[src/rtl/branch_redirect_ctrl_if.sv]
// Pipeline-side bundle for branch_redirect_ctrl.
// The pipeline uses the master modport. The controller uses the slave modport.
interface branch_redirect_ctrl_if;
    logic        ExValid;
    logic        ExBranchTaken;
    logic [31:0] ExTargetPc;
    logic [31:0] ExPc;
    logic        ExPredTaken;
    logic        FetchStall;
    logic [31:0] FetchPc;
    logic        PredTaken;
    logic        RedirectValid;
    logic [31:0] RedirectPc;
    logic        FlushIF;
    logic        FlushID;
    logic        HoldPipe;
    logic [15:0] MispredictCount;

    modport master (
        output ExValid, ExBranchTaken, ExTargetPc, ExPc, ExPredTaken, FetchStall, FetchPc,
        input  PredTaken, RedirectValid, RedirectPc, FlushIF, FlushID, HoldPipe, MispredictCount
    );

    modport slave (
        input  ExValid, ExBranchTaken, ExTargetPc, ExPc, ExPredTaken, FetchStall, FetchPc,
        output PredTaken, RedirectValid, RedirectPc, FlushIF, FlushID, HoldPipe, MispredictCount
    );
endinterface

[src/rtl/branch_redirect_ctrl.sv]
// Branch mispredict redirect FSM with a saturating mispredict counter.
// Define BRANCH_PRED_EN to build in the 64-entry 2-bit predictor.
module branch_redirect_ctrl (
    input  logic                   clk,
    input  logic                   rst,
    branch_redirect_ctrl_if.slave  bus
);
    typedef enum logic {IDLE, REDIRECT} state_t;

    state_t      state;
    logic [31:0] redirect_pc;
    logic [15:0] mispredict_count;
    logic        redirect_valid;
    logic        flush_if;
    logic        flush_id;
    logic        hold_pipe;
    logic        mispredict;
    logic        ex_update;

    // While in REDIRECT, the EX stage holds a wrong-path instruction. It is ignored.
    assign ex_update  = (state == IDLE) && bus.ExValid;
    assign mispredict = ex_update && (bus.ExBranchTaken != bus.ExPredTaken);

    always_ff @(posedge clk or posedge rst) begin
        if (rst) begin
            state            <= IDLE;
            redirect_pc      <= '0;
            mispredict_count <= '0;
            redirect_valid   <= 1'b0;
            flush_if         <= 1'b0;
            flush_id         <= 1'b0;
            hold_pipe        <= 1'b0;
        end else begin
            case (state)
                IDLE: begin
                    if (mispredict) begin
                        state          <= REDIRECT;
                        redirect_pc    <= bus.ExTargetPc;
                        redirect_valid <= 1'b1;
                        flush_if       <= 1'b1;
                        flush_id       <= 1'b1;
                        hold_pipe      <= 1'b1;
                        if (mispredict_count != '1)
                            mispredict_count <= mispredict_count + 16'd1;
                    end
                end
                REDIRECT: begin
                    if (!bus.FetchStall) begin
                        state          <= IDLE;
                        redirect_valid <= 1'b0;
                        flush_if       <= 1'b0;
                        flush_id       <= 1'b0;
                        hold_pipe      <= 1'b0;
                    end
                end
                default: state <= IDLE;
            endcase
        end
    end

    assign bus.RedirectValid   = redirect_valid;
    assign bus.RedirectPc      = redirect_pc;
    assign bus.FlushIF         = flush_if;
    assign bus.FlushID         = flush_id;
    assign bus.HoldPipe        = hold_pipe;
    assign bus.MispredictCount = mispredict_count;

`ifdef BRANCH_PRED_EN
    logic [1:0] pred_table [0:63];
    logic [5:0] ex_idx;
    logic       unused_pc_bits;

    assign ex_idx         = bus.ExPc[7:2];
    assign unused_pc_bits = ^{bus.FetchPc[31:8], bus.FetchPc[1:0], bus.ExPc[31:8], bus.ExPc[1:0]};

    always_ff @(posedge clk or posedge rst) begin
        if (rst) begin
            for (int unsigned i = 0; i < 64; i++)
                pred_table[i] <= 2'b01;
        end else if (ex_update) begin
            if (bus.ExBranchTaken) begin
                if (pred_table[ex_idx] != 2'b11)
                    pred_table[ex_idx] <= pred_table[ex_idx] + 2'b01;
            end else begin
                if (pred_table[ex_idx] != 2'b00)
                    pred_table[ex_idx] <= pred_table[ex_idx] - 2'b01;
            end
        end
    end

    // The read is taken from the registered table. A same-cycle update is therefore visible only after the edge.
    assign bus.PredTaken = pred_table[bus.FetchPc[7:2]][1];
`else
    logic unused_pc_bits;

    assign unused_pc_bits = ^{bus.FetchPc, bus.ExPc};
    assign bus.PredTaken  = 1'b0;
`endif
endmodule

[src/flat_wrapper.sv]
// flat-port wrapper written by rule: the top's interface ports become plain ports
module branch_redirect_ctrl_flat 
  (clk, rst, bus_ExValid, bus_ExBranchTaken, bus_ExTargetPc, bus_ExPc, bus_ExPredTaken, bus_FetchStall, bus_FetchPc, bus_PredTaken, bus_RedirectValid, bus_RedirectPc, bus_FlushIF, bus_FlushID, bus_HoldPipe, bus_MispredictCount);
  branch_redirect_ctrl_if bus_i ();
  input  logic clk;
  input  logic rst;
  input wire logic [$bits(bus_i.ExValid)-1:0] bus_ExValid;
  input wire logic [$bits(bus_i.ExBranchTaken)-1:0] bus_ExBranchTaken;
  input wire logic [$bits(bus_i.ExTargetPc)-1:0] bus_ExTargetPc;
  input wire logic [$bits(bus_i.ExPc)-1:0] bus_ExPc;
  input wire logic [$bits(bus_i.ExPredTaken)-1:0] bus_ExPredTaken;
  input wire logic [$bits(bus_i.FetchStall)-1:0] bus_FetchStall;
  input wire logic [$bits(bus_i.FetchPc)-1:0] bus_FetchPc;
  output wire logic [$bits(bus_i.PredTaken)-1:0] bus_PredTaken;
  output wire logic [$bits(bus_i.RedirectValid)-1:0] bus_RedirectValid;
  output wire logic [$bits(bus_i.RedirectPc)-1:0] bus_RedirectPc;
  output wire logic [$bits(bus_i.FlushIF)-1:0] bus_FlushIF;
  output wire logic [$bits(bus_i.FlushID)-1:0] bus_FlushID;
  output wire logic [$bits(bus_i.HoldPipe)-1:0] bus_HoldPipe;
  output wire logic [$bits(bus_i.MispredictCount)-1:0] bus_MispredictCount;
  assign bus_i.ExValid = bus_ExValid;
  assign bus_i.ExBranchTaken = bus_ExBranchTaken;
  assign bus_i.ExTargetPc = bus_ExTargetPc;
  assign bus_i.ExPc = bus_ExPc;
  assign bus_i.ExPredTaken = bus_ExPredTaken;
  assign bus_i.FetchStall = bus_FetchStall;
  assign bus_i.FetchPc = bus_FetchPc;
  assign bus_PredTaken = bus_i.PredTaken;
  assign bus_RedirectValid = bus_i.RedirectValid;
  assign bus_RedirectPc = bus_i.RedirectPc;
  assign bus_FlushIF = bus_i.FlushIF;
  assign bus_FlushID = bus_i.FlushID;
  assign bus_HoldPipe = bus_i.HoldPipe;
  assign bus_MispredictCount = bus_i.MispredictCount;
  branch_redirect_ctrl u_core (.clk(clk), .rst(rst), .bus(bus_i));
endmodule
[config.mk]
export PLATFORM = asap7
export DESIGN_NAME = branch_redirect_ctrl_flat
export DESIGN_NICKNAME = d
export VERILOG_FILES = /design/src/rtl/branch_redirect_ctrl_if.sv /design/src/rtl/branch_redirect_ctrl.sv /design/src/flat_wrapper.sv
export SDC_FILE = /design/constraint.sdc
export NUM_CORES = 1
export LEC_CHECK = 0
export BUFFER_PORTS_ARGS = -buffer_cell BUFx2_ASAP7_75t_R
export CORE_MARGIN = 0.75
export CORE_UTILIZATION = 40
export CORNER = WC
export DETAILED_ROUTE_END_ITERATION = 12
export PLACE_DENSITY_LB_ADDON = 0.05
export SLEW_MARGIN = 10
export SYNTH_ARGS = -nofsm -noshare
export SYNTH_HDL_FRONTEND = slang
export SYNTH_SLANG_ARGS = --single-unit
[constraint.sdc]
# times in ps, capacitances in fF
create_clock -name clk -period 730 [get_ports clk]
set_clock_uncertainty 10 [all_clocks]
set_input_delay 109.5 -clock clk [delete_from_list [all_inputs] [get_ports clk]]
set_output_delay 109.5 -clock clk [all_outputs]
set_load 10 [all_outputs]
=== Yosys cells after proc, flatten, opt, wreduce, memory -nomap -nowiden ===
Index checks and enable logic that the tools add are counted.

* Output and inout bits: 53
* Bits of input ports: 102
* Flip-flop bits (word level): 50
* Word-level logic and storage cells: 21

* Bitwise gates (word level): 1
* Eq/ne operators: 4
* Reduce and logical (&&, ||, !) cells: 5
* $add $sub $neg: 1
* Mux-type cells: 6

{| class="wikitable"
|+ Operators with widths
! kind !! count
|-
| 16-bit by 1-bit adder with 16-bit output (second input constant) || 1
|-
| 16-bit != test (second input constant) || 1
|-
| 1-bit two-way mux || 4
|-
| 1-bit one-hot mux with 2 select lines || 2
|-
| 2-bit AND reduction || 2
|-
| 3-bit AND reduction || 1
|-
| 1-bit logical AND || 2
|-
| 2-bit by 1-bit != test with 1-bit output (second input constant) || 1
|-
| 2-bit != test (second input constant) || 1
|-
| 1-bit != test || 1
|-
| 1-bit NOT || 1
|}

=== Longest topological paths before layout ===
* Depth after elaboration: 5
* Mapped depth: 6
* Mapped depth without buffers: 4

=== Worst setup path after synthesis ===
OpenSTA, ideal clock, no wires.

* Path type: reg-to-reg
* From: reg u_core.mispredict_count[1] (netlist: u_core.bus.MispredictCount[1])
* To: reg u_core.mispredict_count[14] (netlist: u_core.bus.MispredictCount[14])
* Data required time: 678.0 ps
* Arrival time: 370.2 ps
* Path slack: 307.9 ps
* Stages on the path, launching flop included: 6
* Period minus slack after synthesis: 422.1 ps
* Cells stage by stage: DFFASRHQNx1 OR4x1 OR3x1 BUFx6f OR5x1 XNOR2x1

* Word-level cells in the longest chain between the ends: 2
* Elaborated cells between the ends (all ways): 3
* Those cells by class: add/sub (1); eq/ne (1); reduce/logical (1)

{| class="wikitable"
|+ RTL lines
! what !! line !! RTL
|-
| start, declared || branch_redirect_ctrl.sv:12 || <nowiki>logic [15:0] mispredict_count;</nowiki>
|-
| start signal, assigned || branch_redirect_ctrl.sv:44 || <nowiki>mispredict_count <= mispredict_count + 16'd1;</nowiki>
|-
| parallel branches: the longest is 2 deep, another holds 16-bit by 1-bit adder with 16-bit output || - ||
|}

Parallel ways; which one is timed is not known.
A chain may end at the register's enable or synchronous reset.

=== Worst setup path after layout ===
* From: reg u_core.state
* To: reg u_core.redirect_pc[27] (netlist: u_core.bus.RedirectPc[27])

* Word-level cells in the longest chain between the ends: 4

{| class="wikitable"
|+ RTL lines
! what !! line !! RTL
|-
| start, declared || branch_redirect_ctrl.sv:10 || <nowiki>state_t state;</nowiki>
|-
| start signal, assigned || branch_redirect_ctrl.sv:26 || <nowiki>state <= IDLE;</nowiki>
|-
| start signal, assigned || branch_redirect_ctrl.sv:37 || <nowiki>state <= REDIRECT;</nowiki>
|-
| start signal, assigned || branch_redirect_ctrl.sv:49 || <nowiki>state <= IDLE;</nowiki>
|-
| 1-bit NOT (no line) * || - ||
|-
| 1-bit logical AND || branch_redirect_ctrl.sv:21 || <nowiki>assign ex_update = (state == IDLE) && bus.ExValid;</nowiki>
|-
| 1-bit logical AND || branch_redirect_ctrl.sv:22 || <nowiki>assign mispredict = ex_update && (bus.ExBranchTaken != bus.ExPredTaken);</nowiki>
|-
| 2-bit AND reduction (no line) * || - ||
|-
| end signal, assigned || branch_redirect_ctrl.sv:38 || <nowiki>redirect_pc <= bus.ExTargetPc;</nowiki>
|-
| end, declared || branch_redirect_ctrl.sv:11 || <nowiki>logic [31:0] redirect_pc;</nowiki>
|}

Mark *: on every way between the ends. The rest lies on a longest branch, timed or not.

==> metrics.cfg <==
[cts]
cts_made_buffers=5
clk_path_buf_depth=2
clkSinkCount=50
cts.htree.levels=2
hold_buffers=0
cts_tree=done
clock-root-buffer=BUFx2
clkTransAtPathRegs_ps=71
post-cts-setup-buffers=0
clkLatencyLatePin_ps=86
cts_resized=0

[floorplan]
pin_count=155
placementRows=34
core_area_um2=84.77
die_width_um=10.77
die-area_um2=116.0
start_util_pct=40.54
die_h_um=10.77

[detailed_routing]
vias_per_cell=5.459
wl_per_cell_um=1.385
first_pass_iters=3
wl_m2_um=237
drt_iter0_markers=31
drcViolationCount=0
m4WireLength_um=53
ant_nets=0
dr_wl_m3_um=277
routed-via-count=2380
wl_um=604

[sta]
max_freq_mhz=2108
setup_viol=0
period_needed_ps=474.4
grt_setup_unrepaired=no
slew_headroom_pct=33.06
hold_violations=0
whs_ps=32.16
fin_setup_tns_ps=0
fin_crit_sh_pct=64.99
slew_viol_final=0
tightestPinTransition_ps=214.2

[final_layout]
num_antenna_cells=0
drive_gt1_share_pct=40.22
multi_input_area_um2=11.98
instances_no_fill=436
syn2layout_area_growth_pct=30.59
fin_nets=469
layout.area.seq_um2=18.95
nFillCells=518

[pwr]
vdd_drop_max_v=0.001523
swShare_pct=49.12
leakagePower_nw=395.9
power_frac_seq_pct=35.9
p_clk_share_pct=11.7
internal_power_w=0.0001321
powerDensity_mw_per_mm2=5801
combPwrFrac_pct=52.4
p_switching_w=0.0001279

[worst_setup_path]
critPathKind=reg2reg
cp_data_required_time_ps=782
cpPeakStageDelay_ps=126
ff2ff_path_depth=4
worstReg2RegStart=u_core.state
rr_endpoint=u_core.bus.RedirectPc[27]
worstSetupEndpointType=flip-flop
cp_max_fo=42
worst-path-buf-inv=1
worstPathArrival_ps=526
r2r_slack_ps=256
crit_family=simple AND/OR/NAND/NOR gates
crit_slowest_cell=DFFASRHQNx1
worstPathCellList=NAND2x1, OR2x2, BUFx6f, OA21x2
cp-start-kind=flip-flop

[worst_hold_path]
hold_path_startpoint=bus_ExTargetPc[7]
min_path_type=in2reg
whs_endpoint=u_core.bus.RedirectPc[7]
whs_path_depth=2

[yosys]
synth_seq_cells=50
synth_top_area_cell=DFFASRHQNx1
synth_top_area_share_pct=55.15
yosysWarnings=1
synthTopCellsByArea=DFFASRHQNx1 (55%), OA21x2 (11%), NAND2x1 (8.7%), INVx1 (6.7%), XNOR2x2 (2.8%)
synth.distinct_cells=20
synth.avg_cell_area_um2=0.1475
yosysSeqAreaShare_pct=55.15
synthCells=233
netlist_area_um2=34.37

[job]
maxCapViolCount=0

[placement]
dp_cells=428
port_buffers=89
place.gp.congestion=0.5229
dp_hpwl_um=444.2

[global_routing]
grt_pass1_vias=2307
grt_pass1_wl_um=988
overflow=0
grt_use_total_pct=6.718
grt_max_degree=43

[outcome]
status=finished clean

## per-stage QoR
stage | cell area (um^2) | utilization (%) | power [W] | worst slack [ps]
finish | 44.88 | 52.94 | 0.0002603 | 255.6
global route | 44.88 | 52.94 | 0.0002692 | 239.8
CTS | 44.88 | 52.94 | 0.0002624 | 256.1
detailed placement | 44.19 | 52.13 | 0.0002326 | 235.8
global placement | 44.19 | 52.13 | 0.0002319 | 239.0
floorplan | 36.51 | - | 0.0002073 | 307.9
## power by group through the flow
stage / clock [W] / sequential, W / combinational (W)
after floorplan: 0 / 0.0000938 / 0.000114
after global placement: 0 / 0.0000951 / 0.000137
after detailed placement: 0 / 0.0000955 / 0.000137
after CTS: 0.0000312 / 0.0000937 / 0.000137
after global routing: 0.0000330 / 0.0000951 / 0.000141
final: 0.0000304 / 0.0000935 / 0.000136
## area by class of cell
cell class | count | area share [%]
timing repair buffer | 91 | 14.94
sequential | 50 | 42.24
multi-input combinational | 115 | 26.71
tap | 68 | 4.418
clock buffer | 6 | 1.202
tie | 51 | 4.971
clock inverter | 2 | 0.3249
inverter | 53 | 5.198
## sequential cells by signal, indices dropped and copies added (netlist names)
signal,count
u_core.bus.MispredictCount,16
u_core.state,1
u_core.bus.RedirectValid,1
u_core.bus.RedirectPc,32
## layout by cell type, fill, tap and decap left out, types with 3 or more instances in the layout
cell          n
BUFx2        95
INVx1        52
DFFASRHQNx1  50
TIEHIx1      50
OA21x2       36
NAND2x1      34
OR4x1         9
OAI21x1       7
XNOR2x2       6
OR3x1         5
XNOR2x1       5
OR2x2         4
OR5x1         3
## kinds of logic after synthesis
kind of cell / Yosys count / synth area share [%]
compound gates: 44 / 13.32
xor+xnor: 11 / 5.346
buf+inv: 66 / 9.716
flops: 50 / 55.15
other cells: 2 / 0.2546
simple gates: 60 / 16.21
## worst max path at each step
| stage | from | to | slack [ps] | depth (start not counted) |
|---|---|---|---|---|
| after floorplan | u_core.bus.MispredictCount[1] | u_core.bus.MispredictCount[14] | 308 | 5 |
| after global placement | bus_ExPredTaken | u_core.bus.RedirectPc[30] | 239 | 6 |
| after detailed placement | bus_ExPredTaken | u_core.bus.RedirectPc[30] | 236 | 6 |
| after CTS | u_core.bus.MispredictCount[1] | u_core.bus.MispredictCount[11] | 256 | 4 |
| after global routing | u_core.state | u_core.bus.RedirectPc[27] | 240 | 4 |
| final | u_core.state | u_core.bus.RedirectPc[27] | 256 | 4 |
## worst register-to-register path: cells and delay by family (launching register included)
kind,cells,stage delay (ps)
compound gates,1,60
buf+inv,1,105
flops,1,126
simple gates,2,152
## per-layer routing
layer,track usage [%],part of all wire [%]
M4,2.764,8.8
M2,15.19,39
M5,2.688,5.8
M3,12.61,46
M7,0,0
M6,0,0
## cell usage after synthesis
library cell / instances
OR4x1: 9
OR2x2: 4
NOR3x1: 1
OAI21x1: 7
AND2x2: 1
NOR2x1: 2
OR5x1: 3
AO21x1: 1
OR3x1: 5
DFFASRHQNx1: 50
OR4x2: 1
OA21x2: 36
BUFx6f: 1
BUFx2: 12
TIELOx1: 1
XNOR2x1: 5
TIEHIx1: 1
NAND2x1: 34
INVx1: 53
XNOR2x2: 6
(Power assumes the default switching activity.)
